This design was run with modified .lib files in place of the original ASAP7 PDK's. Gate delays, capacitances and power were changed (see the excerpt below), so these are not the results of the original ASAP7. The PDK's .lef, .gds and wire RC files are unchanged.

**config.mk**
```make
export PLATFORM = asap7
export DESIGN_NAME = mem_ctrl
export DESIGN_NICKNAME = d
export VERILOG_FILES = /design/src/rtl/mem_ctrl.sv
export SDC_FILE = /design/constraint.sdc
export NUM_CORES = 1
export LEC_CHECK = 0
export ABC_AREA = 1
export BC_NLDM_LIB_FILES = /design/modified/asap7sc7p5t_AO_RVT_FF_nldm_211120.lib /design/modified/asap7sc7p5t_INVBUF_RVT_FF_nldm_220122.lib /design/modified/asap7sc7p5t_OA_RVT_FF_nldm_211120.lib /design/modified/asap7sc7p5t_SIMPLE_RVT_FF_nldm_211120.lib /design/modified/asap7sc7p5t_SEQ_RVT_FF_nldm_220123.lib
export BUFFER_PORTS_ARGS = -buffer_cell BUFx4_ASAP7_75t_R
export CAP_MARGIN = 5
export CORE_MARGIN = 1.2
export CORE_UTILIZATION = 55
export CORNER = BC
export DETAILED_ROUTE_END_ITERATION = 8
export PLACE_DENSITY = 0.85
export RECOVER_POWER = 25
export SLEW_MARGIN = 20
export SYNTH_ARGS = -nofsm -noshare
export SYNTH_HDL_FRONTEND = slang
export SYNTH_SLANG_ARGS = --single-unit
```
**constraint.sdc**
```tcl
# times in ps, capacitances in fF
create_clock -name clk -period 350 [get_ports clk]
set_input_delay 17.5 -clock clk [delete_from_list [all_inputs] [get_ports clk]]
set_output_delay 17.5 -clock clk [all_outputs]
set_load 1 [all_outputs]
```
**src/rtl/mem_ctrl.sv**
```systemverilog
// mem_ctrl: MEM-stage to 16-bit async SRAM sequencer.
// Each 32-bit access is split into two timed halfword accesses.
module mem_ctrl #(
  parameter int WAIT_CYCLES = 2,
  parameter int SRAM_AW     = 18
) (
  input  logic               clk,
  input  logic               rst,
  input  logic               MEM_R_EN,
  input  logic               MEM_W_EN,
  input  logic [31:0]        addr,
  input  logic [31:0]        Val_RM,
  output logic [31:0]        data_mem,
  output logic               ready,
  output logic [SRAM_AW-1:0] sram_addr,
  output logic [15:0]        sram_wdata,
  input  logic [15:0]        sram_rdata,
  output logic               sram_we_n,
  output logic               sram_drive
);

  typedef enum logic [1:0] {
    IDLE,
    LO,
    HI,
    DONE
  } state_t;

  localparam logic [3:0] LAST = 4'(WAIT_CYCLES - 1);

  state_t             state;
  state_t             state_nxt;
  logic [3:0]         cnt;
  logic [3:0]         cnt_nxt;
  logic               op_wr;
  logic [SRAM_AW-2:0] idx;
  logic [15:0]        wdat_hi;
  logic               req;
  logic               start;
  logic               last;
  logic               unused;

  assign req    = MEM_W_EN | MEM_R_EN;
  assign start  = (state == IDLE) && req;
  assign last   = (cnt == LAST);
  assign unused = ^{addr[31:SRAM_AW+1], addr[1:0]};

  // State and wait-counter registers.
  always_ff @(posedge clk or posedge rst) begin
    if (rst) begin
      state <= IDLE;
      cnt   <= '0;
    end else begin
      state <= state_nxt;
      cnt   <= cnt_nxt;
    end
  end

  // Next-state, counter and ready decode.
  always_comb begin
    state_nxt = state;
    cnt_nxt   = cnt;
    ready     = 1'b0;
    unique case (state)
      IDLE: begin
        ready = !req;
        if (req) begin
          state_nxt = LO;
          cnt_nxt   = '0;
        end
      end
      LO: begin
        if (last) begin
          state_nxt = HI;
          cnt_nxt   = '0;
        end else begin
          cnt_nxt = cnt + 4'd1;
        end
      end
      HI: begin
        if (last) begin
          state_nxt = DONE;
          cnt_nxt   = '0;
        end else begin
          cnt_nxt = cnt + 4'd1;
        end
      end
      DONE: begin
        ready     = 1'b1;
        state_nxt = IDLE;
      end
      default: begin
        state_nxt = IDLE;
        cnt_nxt   = '0;
      end
    endcase
  end

  // Latch the request; write wins when both are raised.
  always_ff @(posedge clk or posedge rst) begin
    if (rst) begin
      op_wr   <= 1'b0;
      idx     <= '0;
      wdat_hi <= '0;
    end else if (start) begin
      op_wr <= MEM_W_EN;
      idx   <= addr[SRAM_AW:2];
      if (MEM_W_EN) wdat_hi <= Val_RM[31:16];
    end
  end

  // SRAM bus registers; they move only when entering LO or HI.
  always_ff @(posedge clk or posedge rst) begin
    if (rst) begin
      sram_addr  <= '0;
      sram_wdata <= '0;
    end else if (start) begin
      sram_addr <= {addr[SRAM_AW:2], 1'b0};
      if (MEM_W_EN) sram_wdata <= Val_RM[15:0];
    end else if (state == LO && last) begin
      sram_addr <= {idx, 1'b1};
      if (op_wr) sram_wdata <= wdat_hi;
    end
  end

  // Read capture on the final cycle of each halfword.
  always_ff @(posedge clk or posedge rst) begin
    if (rst) begin
      data_mem <= '0;
    end else if (!op_wr && last) begin
      if (state == LO) data_mem[15:0]  <= sram_rdata;
      if (state == HI) data_mem[31:16] <= sram_rdata;
    end
  end

  // Strobe decodes from state so reset releases it without a clock.
  assign sram_we_n  = !(op_wr && (state == LO || state == HI));
  assign sram_drive = !sram_we_n;

endmodule

```
**asap7_excerpts/config.mk**
```make
# Excerpt of asap7/config.mk
# The design's config.mk overrides what is set with ?=.
export DONT_USE_CELLS          = *x1p*_ASAP7* *xp*_ASAP7*
export DONT_USE_CELLS          += SDF* ICG*
export PLACE_DENSITY ?= 0.60
export MIN_ROUTING_LAYER       ?= M2
export MIN_CLK_ROUTING_LAYER   ?= M4
export MAX_ROUTING_LAYER       ?= M7
```
**asap7_excerpts/tech.lef**
```lef
# Excerpt of asap7/lef/asap7_tech_1x_201209.lef
LAYER M2
  TYPE ROUTING ;
  DIRECTION HORIZONTAL ;
  WIDTH 0.018 ;
  PITCH 0.045 0.036 ;
END M2
LAYER M3
  TYPE ROUTING ;
  DIRECTION VERTICAL ;
  PITCH 0.036 ;
  WIDTH 0.018 ;
END M3
LAYER M4
  TYPE ROUTING ;
  DIRECTION HORIZONTAL ;
  PITCH 0.048 ;
  WIDTH 0.024 ;
END M4
LAYER M5
  TYPE ROUTING ;
  DIRECTION VERTICAL ;
  PITCH 0.048 ;
  WIDTH 0.024 ;
END M5
LAYER M6
  TYPE ROUTING ;
  DIRECTION HORIZONTAL ;
  PITCH 0.064 ;
  WIDTH 0.032 ;
END M6
LAYER M7
  TYPE ROUTING ;
  DIRECTION VERTICAL ;
  PITCH 0.064 ;
  WIDTH 0.032 ;
  TYPE ROUTING ;
  DIRECTION VERTICAL ;
END M7
# Excerpt of asap7/lef/asap7sc7p5t_28_R_1x_220121a.lef
SITE asap7sc7p5t
  CLASS CORE ;
  SIZE 0.054 BY 0.270 ;
END asap7sc7p5t
```
**asap7_excerpts/setRC.tcl**
```tcl
# Excerpt of asap7/setRC.tcl
# kohm/um and fF/um, for estimates until the routed wires are extracted.
set_layer_rc -layer M2 -resistance 4.62311E-02 -capacitance 1.84542E-01
set_layer_rc -layer M3 -resistance 3.63251E-02 -capacitance 1.53955E-01
set_layer_rc -layer M4 -resistance 2.03083E-02 -capacitance 1.89434E-01
set_layer_rc -layer M5 -resistance 1.93005E-02 -capacitance 1.71593E-01
set_layer_rc -layer M6 -resistance 1.18619E-02 -capacitance 1.76146E-01
set_layer_rc -layer M7 -resistance 1.25311E-02 -capacitance 1.47030E-01
set_wire_rc -signal -resistance 3.23151E-02 -capacitance 1.73323E-01
set_wire_rc -clock -resistance 5.13971E-02 -capacitance 1.44549E-01
```
**asap7_excerpts/modified/cells.lib**
```liberty
/* modified .lib (not the original values) */
/* An excerpt, not the whole library; the values are the modified ones that the flow read. It holds,
   for a selection of cell families, the type with the most total area after synthesis (run 1). It
   also covers part of the worst setup path after synthesis (run 1). Delay tables are given for some
   arcs of that path, cut to the rows and columns near its slews and loads. The other tables are
   samples, cut to their first index points. Units and nominal conditions, the same in each file,
   are given once. Everything else is left out. */
/* /design/modified/asap7sc7p5t_AO_RVT_FF_nldm_211120.lib (modified) */
library (asap7sc7p5t_AO_RVT_FF_nldm_211120) {
  delay_model : table_lookup;
  capacitive_load_unit (1,ff);
  leakage_power_unit : "1pW";
  time_unit : "1ps";
  voltage_unit : "1V";
  input_threshold_pct_fall : 50;
  input_threshold_pct_rise : 50;
  nom_voltage : 0.77;
  output_threshold_pct_fall : 50;
  output_threshold_pct_rise : 50;
  slew_lower_threshold_pct_fall : 10;
  slew_lower_threshold_pct_rise : 10;
  slew_upper_threshold_pct_fall : 90;
  slew_upper_threshold_pct_rise : 90;
  lu_table_template (delay_template_7x7_x1) {
    variable_1 : input_net_transition;
    variable_2 : total_output_net_capacitance;
  }
  power_lut_template (power_template_7x7_x1) {
    variable_1 : input_transition_time;
    variable_2 : total_output_net_capacitance;
  }
  cell (AOI21x1_ASAP7_75t_R) {
    area : 0.11664;
    leakage_power () {
      value : 119.573;
    }
    pin (Y) {
      direction : output;
      function : "(!A1 * !B) + (!A2 * !B)";
      max_capacitance : 23.04;
      timing () {
        related_pin : "A1";
        timing_sense : negative_unate;
        timing_type : combinational;
        cell_rise (delay_template_7x7_x1) {
          index_1 ("5, 10, 20, 40");
          index_2 ("0.36, 0.72, 1.44, 2.88, 5.76, 11.52");
          values ( \
            "3.28248, 3.8524, 4.93831, 7.02136, 11.0856, 19.1313", \
            "3.79959, 4.43318, 5.53789, 7.64253, 11.7303, 19.8074", \
            "4.50709, 5.23663, 6.53912, 8.87084, 13.0045, 21.1199", \
            "5.55027, 6.45898, 8.02918, 10.7739, 15.4491, 23.6403" \
          );
        }
      }
      internal_power () {
        related_pin : "B";
        when : "(!A1 * !A2)";
        rise_power (power_template_7x7_x1) {
          index_1 ("5, 10, 20");
          index_2 ("0.36, 0.72, 1.44");
          values ( \
            "0.386512, 0.392203, 0.398117", \
            "0.380007, 0.383165, 0.388734", \
            "0.385059, 0.386188, 0.388215" \
          );
        }
      }
    }
    pin (A1) {
      direction : input;
      capacitance : 1.33897;
    }
    pin (A2) {
      direction : input;
      capacitance : 1.17695;
    }
    pin (B) {
      direction : input;
      capacitance : 1.34095;
    }
  }
}
/* /design/modified/asap7sc7p5t_INVBUF_RVT_FF_nldm_220122.lib (modified) */
library (asap7sc7p5t_INVBUF_RVT_FF_nldm_211120) {
  lu_table_template (delay_template_7x7_x1) {
    variable_1 : input_net_transition;
    variable_2 : total_output_net_capacitance;
  }
  cell (BUFx12f_ASAP7_75t_R) {
    area : 0.26244;
    pin (Y) {
      direction : output;
      function : "A";
      max_capacitance : 368.64;
      timing () {
        related_pin : "A";
        timing_sense : positive_unate;
        timing_type : combinational;
        cell_fall (delay_template_7x7_x1) {
          index_1 ("5, 10");
          index_2 ("5.76, 11.52, 23.04");
          values ( \
            "7.10616, 8.11936, 9.80983", \
            "8.03578, 9.04974, 10.753" \
          );
        }
      }
    }
    pin (A) {
      direction : input;
      capacitance : 2.80989;
    }
  }
  cell (BUFx2_ASAP7_75t_R) {
    area : 0.0729;
    leakage_power () {
      value : 120.9;
    }
    pin (Y) {
      direction : output;
      function : "A";
      max_capacitance : 92.16;
    }
    pin (A) {
      direction : input;
      capacitance : 0.623205;
    }
  }
  cell (INVx1_ASAP7_75t_R) {
    area : 0.04374;
    leakage_power () {
      value : 28.0499;
    }
    pin (Y) {
      direction : output;
      function : "!A";
      max_capacitance : 46.08;
    }
    pin (A) {
      direction : input;
      capacitance : 0.806785;
    }
  }
  cell (INVx2_ASAP7_75t_R) {
    area : 0.05832;
    pin (Y) {
      direction : output;
      function : "!A";
      max_capacitance : 92.16;
      timing () {
        related_pin : "A";
        timing_sense : negative_unate;
        timing_type : combinational;
        cell_fall (delay_template_7x7_x1) {
          index_1 ("20, 40, 80");
          index_2 ("2.88, 5.76, 11.52");
          values ( \
            "4.92282, 7.0755, 10.5052", \
            "6.3139, 9.1882, 13.4923", \
            "7.9746, 11.7948, 17.678" \
          );
        }
      }
    }
    pin (A) {
      direction : input;
      capacitance : 1.55813;
    }
  }
}
/* /design/modified/asap7sc7p5t_SIMPLE_RVT_FF_nldm_211120.lib (modified) */
library (asap7sc7p5t_SIMPLE_RVT_FF_nldm_250407) {
  lu_table_template (delay_template_7x7) {
    variable_1 : input_net_transition;
    variable_2 : total_output_net_capacitance;
  }
  power_lut_template (power_template_7x7) {
    variable_1 : input_transition_time;
    variable_2 : total_output_net_capacitance;
  }
  cell (AND2x4_ASAP7_75t_R) {
    area : 0.1458;
    pin (Y) {
      direction : output;
      function : "(A * B)";
      max_capacitance : 184.32;
      timing () {
        related_pin : "A";
        timing_sense : positive_unate;
        timing_type : combinational;
        cell_fall (delay_template_7x7) {
          index_1 ("5, 10");
          index_2 ("2.88, 5.76, 11.52");
          values ( \
            "6.85051, 7.92144, 9.7535", \
            "7.66579, 8.73696, 10.5701" \
          );
        }
      }
    }
    pin (A) {
      direction : input;
      capacitance : 1.08316;
    }
    pin (B) {
      direction : input;
      capacitance : 1.04381;
    }
  }
  cell (AND3x1_ASAP7_75t_R) {
    area : 0.08748;
    cell_leakage_power : 89.6304;
    leakage_power () {
      value : 89.6304;
    }
    pin (Y) {
      direction : output;
      function : "(A * B * C)";
      max_capacitance : 46.08;
      internal_power () {
        related_pin : "C";
        rise_power (power_template_7x7) {
          index_1 ("5, 10");
          index_2 ("0.72, 1.44");
          values ( \
            "0.40558, 0.416594", \
            "0.393621, 0.404516" \
          );
        }
      }
    }
    pin (A) {
      direction : input;
      capacitance : 0.627189;
    }
    pin (B) {
      direction : input;
      capacitance : 0.587949;
    }
    pin (C) {
      direction : input;
      capacitance : 0.6196;
    }
  }
  cell (NAND2x1_ASAP7_75t_R) {
    area : 0.08748;
    cell_leakage_power : 69.3717;
    leakage_power () {
      value : 69.3717;
    }
    pin (Y) {
      direction : output;
      function : "(!A) + (!B)";
      max_capacitance : 46.08;
      timing () {
        related_pin : "A";
        timing_sense : negative_unate;
        timing_type : combinational;
        cell_rise (delay_template_7x7) {
          index_1 ("5, 10, 20");
          index_2 ("0.72, 1.44");
          values ( \
            "5.58356, 7.02518", \
            "6.76367, 8.2139", \
            "8.8519, 10.5774" \
          );
        }
      }
    }
    pin (A) {
      direction : input;
      capacitance : 1.45662;
    }
    pin (B) {
      direction : input;
      capacitance : 1.45874;
    }
  }
  cell (NOR2x1_ASAP7_75t_R) {
    area : 0.08748;
    cell_leakage_power : 36.2396;
    leakage_power () {
      value : 36.2396;
    }
    pin (Y) {
      direction : output;
      function : "(!A * !B)";
      max_capacitance : 46.08;
      timing () {
        related_pin : "A";
        timing_sense : negative_unate;
        timing_type : combinational;
        cell_fall (delay_template_7x7) {
          index_1 ("20, 40");
          index_2 ("2.88, 5.76");
          values ( \
            "14.0136, 19.6772", \
            "18.1327, 24.873" \
          );
        }
      }
    }
    pin (A) {
      direction : input;
      capacitance : 1.11123;
    }
    pin (B) {
      direction : input;
      capacitance : 1.12627;
    }
  }
  cell (OR2x2_ASAP7_75t_R) {
    area : 0.08748;
    cell_leakage_power : 155.927;
    leakage_power () {
      value : 155.927;
    }
    pin (Y) {
      direction : output;
      function : "(A) + (B)";
      max_capacitance : 92.16;
      timing () {
        related_pin : "A";
        timing_sense : positive_unate;
        timing_type : combinational;
        cell_rise (delay_template_7x7) {
          index_1 ("5, 10");
          index_2 ("1.44, 2.88");
          values ( \
            "6.99901, 8.15311", \
            "7.76376, 8.91486" \
          );
        }
      }
    }
    pin (A) {
      direction : input;
      capacitance : 0.67746;
    }
    pin (B) {
      direction : input;
      capacitance : 0.67501;
    }
  }
  cell (TIEHIx1_ASAP7_75t_R) {
    area : 0.04374;
    cell_leakage_power : 0.994573;
    leakage_power () {
      value : 0.994573;
    }
    pin (H) {
      direction : output;
      function : "1";
    }
  }
  cell (XOR2x2_ASAP7_75t_R) {
    area : 0.16038;
    cell_leakage_power : 137.216;
    leakage_power () {
      value : 137.216;
    }
    pin (Y) {
      direction : output;
      function : "(A * !B) + (!A * B)";
      max_capacitance : 92.16;
      timing () {
        related_pin : "A";
        timing_sense : non_unate;
        timing_type : combinational;
        cell_rise (delay_template_7x7) {
          index_1 ("5, 10");
          index_2 ("1.44, 2.88");
          values ( \
            "11.7355, 13.0488", \
            "12.4809, 13.7964" \
          );
        }
      }
    }
    pin (A) {
      direction : input;
      capacitance : 0.975909;
    }
    pin (B) {
      direction : input;
      capacitance : 1.06011;
    }
  }
}
/* /design/modified/asap7sc7p5t_SEQ_RVT_FF_nldm_220123.lib (modified) */
library (asap7sc7p5t_SEQ_RVT_FF_nldm_220123) {
  lu_table_template (delay_template_7x7) {
    variable_1 : input_net_transition;
    variable_2 : total_output_net_capacitance;
  }
  power_lut_template (passive_power_template_7x1) {
    variable_1 : input_transition_time;
  }
  cell (DFFASRHQNx1_ASAP7_75t_R) {
    area : 0.37908;
    leakage_power () {
      value : 150.63;
    }
    pin (QN) {
      direction : output;
      function : "IQN";
      max_capacitance : 46.08;
      timing () {
        related_pin : "CLK";
        timing_sense : non_unate;
        timing_type : rising_edge;
        cell_rise (delay_template_7x7) {
          index_1 ("5, 10");
          index_2 ("2.88, 5.76");
          values ( \
            "36.5813, 44.2269", \
            "37.7884, 45.4324" \
          );
        }
      }
    }
    pin (CLK) {
      direction : input;
      capacitance : 0.488057;
      internal_power () {
        when : "(!D * !RESETN * !SETN * !QN)";
        rise_power (passive_power_template_7x1) {
          index_1 ("5, 10");
          values ( \
            "0.48168, 0.47471" \
          );
        }
      }
    }
    pin (D) {
      direction : input;
      capacitance : 0.604726;
    }
    pin (RESETN) {
      direction : input;
      capacitance : 0.778822;
    }
    pin (SETN) {
      direction : input;
      capacitance : 1.12953;
    }
    ff (IQN,IQNN) {
      clear : "!SETN";
      clocked_on : "CLK";
      next_state : "!D";
      preset : "!RESETN";
    }
  }
}
```
# results with the modified .lib
Use of the excerpt's cells after synthesis (run 1)
{"cell": "DFFASRHQNx1", "count": 106, "area_um2": 40.182}
{"cell": "AOI21x1", "count": 69, "area_um2": 8.048}
{"cell": "AND3x1", "count": 73, "area_um2": 6.386}
{"cell": "INVx1", "count": 130, "area_um2": 5.686}
{"cell": "BUFx2", "count": 21, "area_um2": 1.531}
{"cell": "BUFx12f", "count": 2, "area_um2": 0.525}
{"cell": "XOR2x2", "count": 2, "area_um2": 0.321}
{"cell": "AND2x4", "count": 2, "area_um2": 0.292}
{"cell": "NOR2x1", "count": 3, "area_um2": 0.262}
{"cell": "NAND2x1", "count": 2, "area_um2": 0.175}
{"cell": "OR2x2", "count": 2, "area_um2": 0.175}
{"cell": "INVx2", "count": 1, "area_um2": 0.058}
{"cell": "TIEHIx1", "count": 1, "area_um2": 0.044}
{"cell": "other types (6)", "count": 120, "area_um2": 10.658}
{"cell": "all cells", "count": 534, "area_um2": 74.343}

Slew, load and delay along the worst setup path after synthesis (run 1)
No wires, ideal clock.
{"block": "synth_path_start", "path_kind": "register to register", "launch_clock_arrival_ps": 0.0}
{"cell": "DFFASRHQNx1", "pins": "CLK -> QN", "edge_in_out": "rise -> rise", "input_transition_ps": 0.0, "load_cap_fF": 4.48, "cell_delay_ps": 39.6, "out_arrival_ps": 39.6}
{"cell": "NOR2x1", "pins": "A -> Y", "edge_in_out": "rise -> fall", "input_transition_ps": 28.9, "load_cap_fF": 3.94, "cell_delay_ps": 18.1, "out_arrival_ps": 57.7}
{"cell": "AOI21x1", "pins": "A1 -> Y", "edge_in_out": "fall -> rise", "input_transition_ps": 22.8, "load_cap_fF": 5.98, "cell_delay_ps": 13.7, "out_arrival_ps": 71.4}
{"cell": "INVx2", "pins": "A -> Y", "edge_in_out": "rise -> fall", "input_transition_ps": 21.6, "load_cap_fF": 6.46, "cell_delay_ps": 7.7, "out_arrival_ps": 79.1}
{"cell": "AND2x4", "pins": "A -> Y", "edge_in_out": "fall -> fall", "input_transition_ps": 10.0, "load_cap_fF": 2.80, "cell_delay_ps": 7.6, "out_arrival_ps": 86.7}
{"cell": "BUFx12f", "pins": "A -> Y", "edge_in_out": "fall -> fall", "input_transition_ps": 3.4, "load_cap_fF": 10.84, "cell_delay_ps": 7.7, "out_arrival_ps": 94.4}
{"cell": "BUFx12f", "pins": "A -> Y", "edge_in_out": "fall -> fall", "input_transition_ps": 5.2, "load_cap_fF": 13.39, "cell_delay_ps": 8.4, "out_arrival_ps": 102.8}
{"cell": "AOI21x1", "pins": "A1 -> Y", "edge_in_out": "fall -> rise", "input_transition_ps": 6.0, "load_cap_fF": 0.60, "cell_delay_ps": 3.8, "out_arrival_ps": 106.6}
{"block": "synth_capture", "t_arrival_ps": 106.6, "t_required_ps": 338.5, "slack_ps": 231.9}

# results with the modified .lib
==> impl_results.md, run 1 <==
* Status: finished clean
* Crit. End Element: register
* First-pass GRT wire length at around 2500 um
* Worst Setup Slack, final at 145 ps
* FF-to-FF path depth at 6
* Logic gate share of total power at just under 50%
* LEAKAGE at 56.7 nW
* Core Region at 131 um2
* Total Wirelength at ~1600 um
* Slew @ Worst Pin at 120 ps
* Hold_ws at 0.0851 ps
* Min Tclk post-route at slightly above 200 ps
* Net Sw Power at 0.000968 W
* CTS root buffer: BUFx4
* Grt total ovfl at 0
* Clock Skew at approximately 2.3 ps
* Largest family of logic cells by synthesized area: compound AO/OA/AOI/OAI gates
* Total number of vias at 5568
* Switch share at 33.8%
* Commonest cells after routing, fill and taps aside: 146 x BUFx4, 130 x INVx1, 106 x DFFASRHQNx1, 106 x TIEHIx1, 73 x AND3x1
* Slew HR at ~63%
* Routed Antenna Nets at 0
* Vias in the first global route at 5272
* Mapped Cells at 534
* Clock Path Buffers at 2
* Die X at roughly 14 um
* P per Cell Area at 29300 nW/um2
* Final nets at ~900
* Max Freq at 4880 MHz
* Reg2reg start: state[0]
* Hold Path Class: input pin to register
* WHS Endpoint: data_mem[16]
* Row Count at 42
* Drt first-iter violations at 80
* WHS Path Cells at 3
* Simple-gate share of the synthesized area at 14.6%
* Synth Cell Area at 74.3 um2
* GRT Total Usage at 9.96%
* Clock share of power at around 8.4%
* CP Class: register to register
* Final Hold Fails at 0
* M3 Use GR at 19.8%
* Via density at 6.24
* Clk Latency, worst-skew pair at 28 ps
* M2 usage at 22.5%
* Dpl cells at 832
* Adder-Cell Fraction of Synth Area at 0%
* Die area at 197 um2
* Critical R2R Capture: sram_wdata[5]
* Tcrit/Tclk final at 58.6%
* Critical Path Fanout Max at 34
* Initial Utilization at a little under three fifths
* Avg WL per Cell at 1.78 um
* Grt peak-use layer: M2
* Syn Area/Cell at 0.139 um2
* Final Setup Violations at 0
* RSZ-0062 raised after global routing: false
* Largest net degree at the start of global routing at 48
* Fin. max-slew vios at 0
* # DRC at 0
* Hpwl dp at 1140 um
* Setup TNS at 0 ps
* Antenna Cells at 0
* CTS tree: done
* Hold Path Origin: sram_rdata[0]
* Layout Cells excl Fill at 893
* Inserted Clock Buffers at 9
* M4 Use GR at 3.00%
* Pint at 0.00189 W
* Unique masters post-synth at 19
* Worst-case vdd ir drop at 8.93 mV
* Arr. time, crit path at 222 ps
* DR pass1 iterations at 3
* Flops & latches, synth at 106
* I/O Buffers at 137
* Vert. Die Dim at 14.0 um
* Setup slack, reg-to-reg at 145 ps
* IO Count at 153
* Max-Cap Viols at 0
* Worst slack, placed at around 160 ps
* Seq pwr share at between 40% and 50%
* PostCTS Resize Cnt at 0
* Share of cells above drive strength 1 at 30.8%
* Commonest non-fill, non-tap cell in the layout: BUFx4
* CTS clk-pin slew, worst paths at 14 ps
* Synth-to-layout area growth at 31.5%
* CTS Sinks at 106
* XOR/XNOR Fraction of Synth Area at 0.431%
* Syn. warnings at 1
* Setup crit start kind: register
* Placer Congestion at 0.550
* Register area share after synthesis at 54.0%
* Compound-Gate Fraction of Synth Area at 19.2%
* Endpoint required time on the critical path at 367 ps
* H-tree Lvls at 3
==> logic make-up (layout without fill, tap and decap cells) <==
family,count (synthesis),after routing
buf+inv,162,332
compound gates,140,140
simple gates,123,123
flops,106,106
xor+xnor,2,2
other cells,1,106
==> sequential cells by signal, indices dropped and copies added (netlist names) <==
signal / count
data_mem: 32
sram_addr: 18
idx: 17
sram_wdata: 16
wdat_hi: 16
cnt: 4
state: 2
op_wr: 1
==> per-stage QoR <==
stage	total power [W]	cell area [um2]	util (%)
finish	0.00286	97.7	74.6
CTS	0.00287	97.0	74.0
global placement	0.00260	92.7	70.7
detailed placement	0.00263	93.0	71.0
floorplan	0.00234	78.9	-
global route	0.00295	97.7	74.6
==> area by class of cell <==
| type | count | area [um2] |
|---|---|---|
| sequential | 106 | 40.2 |
| fill | 636 | 33.3 |
| multi-input combinational | 265 | 25.5 |
| timing repair buffer | 184 | 17.4 |
| inverter | 132 | 5.82 |
| tie | 106 | 4.64 |
| tap | 84 | 2.45 |
| clock buffer | 15 | 1.72 |
| clock inverter | 1 | 0.0729 |
==> metal layers <==
layer	wire, um	vias to the layer above
M1	-	2089
M2	525	2971
M3	790	434
M4	207	74
M5	68	0
M6	0	0
M7	0	-
==> critical path: stages, from the launching register on <==
cell,delay [ps]
DFFASRHQNx1,44
AND2x2,20
AND2x4,14
AOI21x1,24
INVx2,21
AND2x4,21
AOI21x1,6
==> repair_timing <==
item,4_1_cts,5_1_grt
endpoints found under the hold margin,31,17
hold buffers,30,15
setup buffers,0,0
setup endpoints to repair,0,0
==> power groups by stage <==
stage / Sequential [W] / Combinational, W / Clock (W)
final: 0.00123 / 0.00139 / 0.000241
after floorplan: 0.00122 / 0.00112 / 0
after detailed placement: 0.00125 / 0.00138 / 0
after global routing: 0.00124 / 0.00146 / 0.000255
after global placement: 0.00124 / 0.00136 / 0
after CTS: 0.00123 / 0.00139 / 0.000243
==> cell usage after synthesis <==
cell	number	area (um2)
OR2x2	2	0.175
BUFx12f	2	0.525
AOI21x1	69	8.05
NAND2x1	2	0.175
INVx3	1	0.0729
AO21x1	71	6.21
AND2x2	41	3.59
INVx2	1	0.0583
XOR2x2	2	0.321
AND3x1	73	6.39
TIEHIx1	1	0.0437
BUFx2	21	1.53
DFFASRHQNx1	106	40.2
INVx1	130	5.69
AND2x4	2	0.292
BUFx4f	2	0.233
BUFx3	3	0.262
BUFx6f	2	0.292
NOR2x1	3	0.262
==> worst max path at each step <==
stage                     depth (start not counted)            end      from
after floorplan                                   7  sram_wdata[0]  state[0]
after global placement                            6  sram_wdata[3]  state[0]
after detailed placement                          6  sram_wdata[8]  state[0]
after CTS                                         6  sram_wdata[8]  state[0]
after global routing                              6  sram_wdata[8]  state[0]
final                                             6  sram_wdata[5]  state[0]
Power figures use the tool's default switching activity.
==> inputs of run 2 (changes only) <==
Settings changed: CORE_UTILIZATION 55 to 49, PLACE_DENSITY 0.85 to 0.8.
Clock period 350 ps to 185 ps, I/O delays scaled along.
# results with the modified .lib
==> run 2 against run 1 <==
  * The run now ends with negative hold slack unresolved
  * Worst hold slack got worse by 0.23 ps
  * Count of clock-buffer cells in the layout decreased by 3
  * Utilization decreased by 3.8 points
  * Critical path depth unchanged
  * Design area increased by 7.8%
  * Sequential share of layout area decreased by 3.0 points
  * Clock skew increased by 0.17 ps
  * Combinational power increased by 98%
  * First-iteration DRC count increased by 8.8%
  * Final cell count increased by 12%
  * Clock power increased by 88%
  * Die area increased by 10%
  * Highest routed layer unchanged
==> impl_results.md, run 2 (synthesis results as in run 1) <==
* Status: complete, but fails checks
* Failing checks: negative hold slack
* Final nets at around 990
* Post-CTS setup buffer count at 0
* CTS clk-pin slew, worst paths at 14 ps
* Sequential cell area at between 40 and 50 um2
* Antenna Cells at 0
* PostCTS Resize Cnt at 0
* Clock Skew at around 2.5 ps
* Commonest non-fill, non-tap cell in the layout: BUFx2
* Hold Path Class: input pin to register
* Largest net degree at the start of global routing at 37
* Via density at 6.10
* GRT Total Usage at 10.2%
* Footprint of the multi-input gates at roughly 25 um2
* Routed Antenna Nets at 0
* Slew HR at 66.4%
* Share of cells above drive strength 1 at about two fifths
* CTS tree: done
* I/O Buffers at approximately 140
* CTS Sinks at 106
* Max Freq at 6990 MHz
* Crit. End Element: register
* Avg WL per Cell at about 1.8 um
* # DRC at 0
* Worst-case vdd ir drop at 14.5 mV
* PnR Total Power at 0.00550 W
* Hold_ws at -0.141 ps
* Clk Latency, worst-skew pair at between 20 and 30 ps
* Dpl cells at 844
* Endpoint required time on the critical path at 202 ps
* IO Count at 153
* P per Cell Area at 52200 nW/um2
* Vert. Die Dim at 14.7 um
* Placer Congestion at roughly 0.55
* H-tree Lvls at 3
* Row Count at 45
* Min Tclk post-route at 143 ps
* Initial Utilization at 49.9%
* Largest registers: data_mem x32, sram_addr x18, idx x17
* Commonest cells after routing, fill and taps aside: 147 x BUFx2, 146 x BUFx4, 130 x INVx1, 106 x DFFASRHQNx1, 106 x TIEHIx1
* Clock Path Buffers at 2
* Setup crit start kind: register
* Hpwl dp at ~1200 um
* Max-Cap Viols at 0
* RSZ-0062 raised after global routing: false
* Drt first-iter violations at 87
* Layout Cells excl Fill at 1002
* Die X at 14.7 um
* Fill count at 690
* CTS root buffer: BUFx4
* Final Hold Fails at 1
* Total Wirelength at between 1500 and 2000 um
* Setup TNS at 0 ps
* Final Setup Violations at 0
* Total number of vias at between 6000 and 7000
* Critical Path Fanout Max at 33
* Fin. max-slew vios at 0
* Largest Register: data_mem
* Arr. time, crit path at 160 ps
* DR pass1 iterations at 4
* Grt total ovfl at 0
* Core Region at ~150 um2
* CP Class: register to register
* First-pass GRT wire length at 2850 um
* Slew @ Worst Pin at 107 ps
* Die area at 217 um2
* Synth-to-layout area growth at 41.8%
* Largest register FFs at 32
* Vias in the first global route at about 6000
* Tcrit/Tclk final at around 77%
* LEAKAGE at 63.2 nW
* Inserted Clock Buffers at 9
[run 2: cell types whose count changed in the layout (fill, tap and decap cells not counted), sizes merged]
| cell | change |
|---|---|
| BUF | +100 |
| INV | +3 |
[run 2: per-layer routing]
layer | vias to the layer above | wire length [um] | track usage, %
M1 | 2295 | - | -
M2 | 3273 | 573 | 21.5
M3 | 474 | 902 | 22.0
M4 | 74 | 220 | 3.01
M5 | 0 | 65 | 3.03
M6 | 0 | 0 | 0
M7 | - | 0 | 0
[run 2: through the flow]
| stage | utilization (%) | setup slack (ps) | hold slack [ps] | cell area (um2) |
|---|---|---|---|---|
| after floorplan | - | 66.9 | 12.0 | 78.9 |
| after global placement | 62.8 | 49.7 | 21.7 | 93.5 |
| after detailed placement | 62.8 | 48.2 | 21.7 | 93.5 |
| after CTS | 70.7 | 46.5 | 0.0905 | 105 |
| after global routing | 70.8 | 38.8 | 0.423 | 105 |
| final | 70.8 | 41.8 | -0.141 | 105 |
[run 2: repair_timing]
action | in CTS | in global routing
hold endpoints to repair | 98 | 3
hold buffers | 139 | 3
endpoints found under the setup margin | 0 | 0
[run 2: area by class of cell]
cell class              count  area share (%)
inverters                 132            5.52
well taps                  90            2.49
clock inverters             4           0.277
flip-flops and latches    106            38.1
tie cells                 106            4.40
clock buffers              12            1.33
repair buffers            287            23.7
multi-input cells         265            24.2
[run 2: where the power goes]
part / internal, W / total (W) / leakage, nW / switching [W]
clock network: 0.000169 / 0.000452 / 1.71 / 0.000283
logic: 0.00131 / 0.00275 / 51.7 / 0.00143
registers: 0.00213 / 0.00230 / 9.82 / 0.000165
total: 0.00362 / 0.00550 / 63.2 / 0.00188
[run 2: worst paths after layout]
path | cells past startpoint | slack [ps] | start | to
max in group asynchronous | 3 | 123 | rst | cnt[1]
hold / removal | 5 | -0.1 | addr[11] | idx[9]
min in group asynchronous | 2 | 4 | rst | idx[6]
hold reg to reg | 3 | 30 | sram_wdata[4] | sram_wdata[4]
setup / recovery | 6 | 42 | state[0] | sram_wdata[3]
setup reg to reg | 6 | 42 | state[0] | sram_wdata[3]
[run 2: worst max-delay path, stage by stage, from the launching register on]
cell and delay (ps):
DFFASRHQNx1 45, AND2x2 11, BUFx3 15, AOI21x1 6
OR2x2 20, AND2x4 14, AOI21x1 6
==> inputs of run 3 (changes only) <==
Settings changed: CORE_UTILIZATION 49 to 54, PLACE_DENSITY 0.8 to 0.84.
Clock period 185 ps to 140 ps, I/O delays scaled along.
# results with the modified .lib
==> run 3 against run 2 <==
  * The run ends with max-capacitance violations unresolved
  * Worst hold slack better by 2.0 ps
  * Routed wire length up 2.0%
  * Final cell count unchanged
  * First-iteration DRC count up 1.1%
  * Largest power group unchanged
==> impl_results.md, run 3 (synthesis results as in run 1) <==
* Share of cells above drive strength 1 at roughly 39%
* RSZ-0062 raised after global routing: false
* Tcrit/Tclk final at 91.3%
* Critical-path cell list: AND2x2 -> AND2x4 -> INVx3 -> BUFx3 -> AOI21x1 -> AOI21x1
* Grt total ovfl at 0
* Vert. Die Dim at 14.1 um
* Reg2reg start: state[0]
* Fin. max-slew vios at 0
* Final Hold Fails at 0
* CTS clk-pin slew, worst paths at 14 ps
* Inserted Clock Buffers at 9
* WHS Path Cells at 6
* Total Wirelength at 1800 um
* Min Tclk post-route at 128 ps
* Core Region at 132 um2
* Die area at 200 um2
* Crit path top cell by count: AOI21x1
* Clock Path Buffers at 2
* Worst path buffer plus inverter count at 2
* Initial Utilization at a little under three fifths
* Routed Antenna Nets at 0
* Clk Latency, worst-skew pair at approximately 29 ps
* Failing checks: max-capacitance violations
* FF-to-FF path depth at 6
* Worst-case vdd ir drop at approximately 24 mV
* Row Count at 42
* Commonest non-fill, non-tap cell in the layout: BUFx2
* Critical R2R Capture: sram_wdata[14]
* # DRC at 0
* LEAKAGE at 64.0 nW
* Vias in the first global route at between 6000 and 7000
* First-pass GRT wire length at 2920 um
* Hpwl dp at 1140 um
* Commonest cells after routing, fill and taps aside: 149 x BUFx2, 146 x BUFx4, 130 x INVx1, 106 x DFFASRHQNx1, 106 x TIEHIx1
* Crit. End Element: register
* Setup crit start kind: register
* Hold Path Class: input pin to register
* H-tree Lvls at 3
* DR pass1 iterations at 4
* CTS root buffer: BUFx4
* Total number of vias at 6263
* Drt first-iter violations at 88
* Placer Congestion at about 0.56
* Largest register FFs at 32
* Max-Cap Viols at 1
* Endpoint required time on the critical path at between 150 and 200 ps
* Worst Setup Slack, final at 12.2 ps
* Die X at 14.1 um
* Final nets at 1000
* CTS Sinks at 106
* Synth-to-layout area growth at 42.3%
* Via density at 6.25
* Critical Path Fanout Max at 34
* CTS tree: done
* Setup TNS at 0 ps
* Final Setup Violations at 0
* Hold Path Origin: Val_RM[8]
* P per Cell Area at 69000 nW/um2
* IO Count at between 150 and 200
* Slew @ Worst Pin at 239 ps
* Avg WL per Cell at 1.79 um
* CP top delay family: flip-flops
* Max Freq at around 7800 MHz
* Status: complete, but fails checks
* Worst path slowest cell: DFFASRHQNx1
* Setup slack, reg-to-reg at 12 ps
* Fill count at 561
* Slew HR at 25.2%
* Antenna Cells at 0
* CP Class: register to register
* Largest net degree at the start of global routing at 107
* Critical Path Max Stage Delay at 45 ps
* Largest registers: data_mem x32, sram_addr x18, idx x17
* WHS Endpoint: sram_wdata[8]
* Worst slack, placed at about 17 ps
* GRT Total Usage at between 10% and 20%
* Clock Skew at 3.40 ps
* Arr. time, crit path at 146 ps
* I/O Buffers at ~140
* Largest Register: data_mem
## run 3: changes by cell type in the layout (fill, tap and decap cells not counted), sizes merged
cell  previous run  this run
BUF            299       307
INV            136       134
## run 3: power breakdown
group	total, W	internal (W)	switching [W]	leakage (nW)
sequential	0.00305	0.00283	0.000224	9.82
combinational	0.00369	0.00178	0.00191	52.6
clock	0.000559	0.000206	0.000353	1.57
total	0.00730	0.00481	0.00249	64.0
## run 3: final cells by class
class | count | area (um2) | share of cell area [%]
timing repair buffer | 296 | 25.8 | 24.4
inverter | 132 | 5.82 | 5.50
sequential | 106 | 40.2 | 38.0
multi-input combinational | 265 | 25.5 | 24.1
clock inverter | 2 | 0.146 | 0.138
tie | 106 | 4.64 | 4.38
tap | 84 | 2.45 | 2.32
clock buffer | 11 | 1.33 | 1.25
## run 3: worst max path at each step
stage	cells after the start	slack (ps)	from	end
floorplan	7	22	state[0]	sram_wdata[0]
global placement	7	19	state[0]	sram_wdata[6]
detailed placement	7	17	state[0]	sram_wdata[6]
CTS	7	15	state[0]	sram_wdata[6]
global route	6	9	state[0]	sram_wdata[14]
finish	6	12	state[0]	sram_wdata[14]
## run 3: worst min-delay path, stage by stage
cell and delay (ps):
BUFx2 6, BUFx4 10, BUFx2 7, AND3x1 5
AOI21x1 3, AOI21x1 3
## run 3: through the flow
stage | hold slack (ps) | cell area (um2) | utilization [%] | instances | total power (W)
6_report | 1.89 | 106 | 80.0 | 1002 | 0.00730
5_1_grt | 1.97 | 106 | 80.0 | 1002 | 0.00752
4_1_cts | 1.82 | 106 | 80.0 | 1001 | 0.00728
3_5_place_dp | 19.5 | 93.6 | 70.8 | 841 | 0.00665
3_3_place_gp | 19.4 | 93.6 | 70.8 | 841 | 0.00659
2_1_floorplan | 9.76 | 78.9 | - | 639 | 0.00586
## run 3: layer usage
| metal | global-route usage (%) | share of wire (%) | wire length (um) | up-vias |
|---|---|---|---|---|
| M4 | 3.37 | 12 | 224 | 92 |
| M5 | 3.90 | 4.4 | 79 | 0 |
| M1 | - | - | - | 2310 |
| M6 | 0 | 0 | 0 | 0 |
| M3 | 24.5 | 53 | 947 | 529 |
| M7 | 0 | 0 | 0 | - |
| M2 | 23.4 | 30 | 545 | 3332 |
## run 3: timing repair
action / CTS / global route
hold endpoints to repair: 110 / 9
gates resized for setup: 0 / 0
setup buffers: 0 / 0
hold buffers: 147 / 1
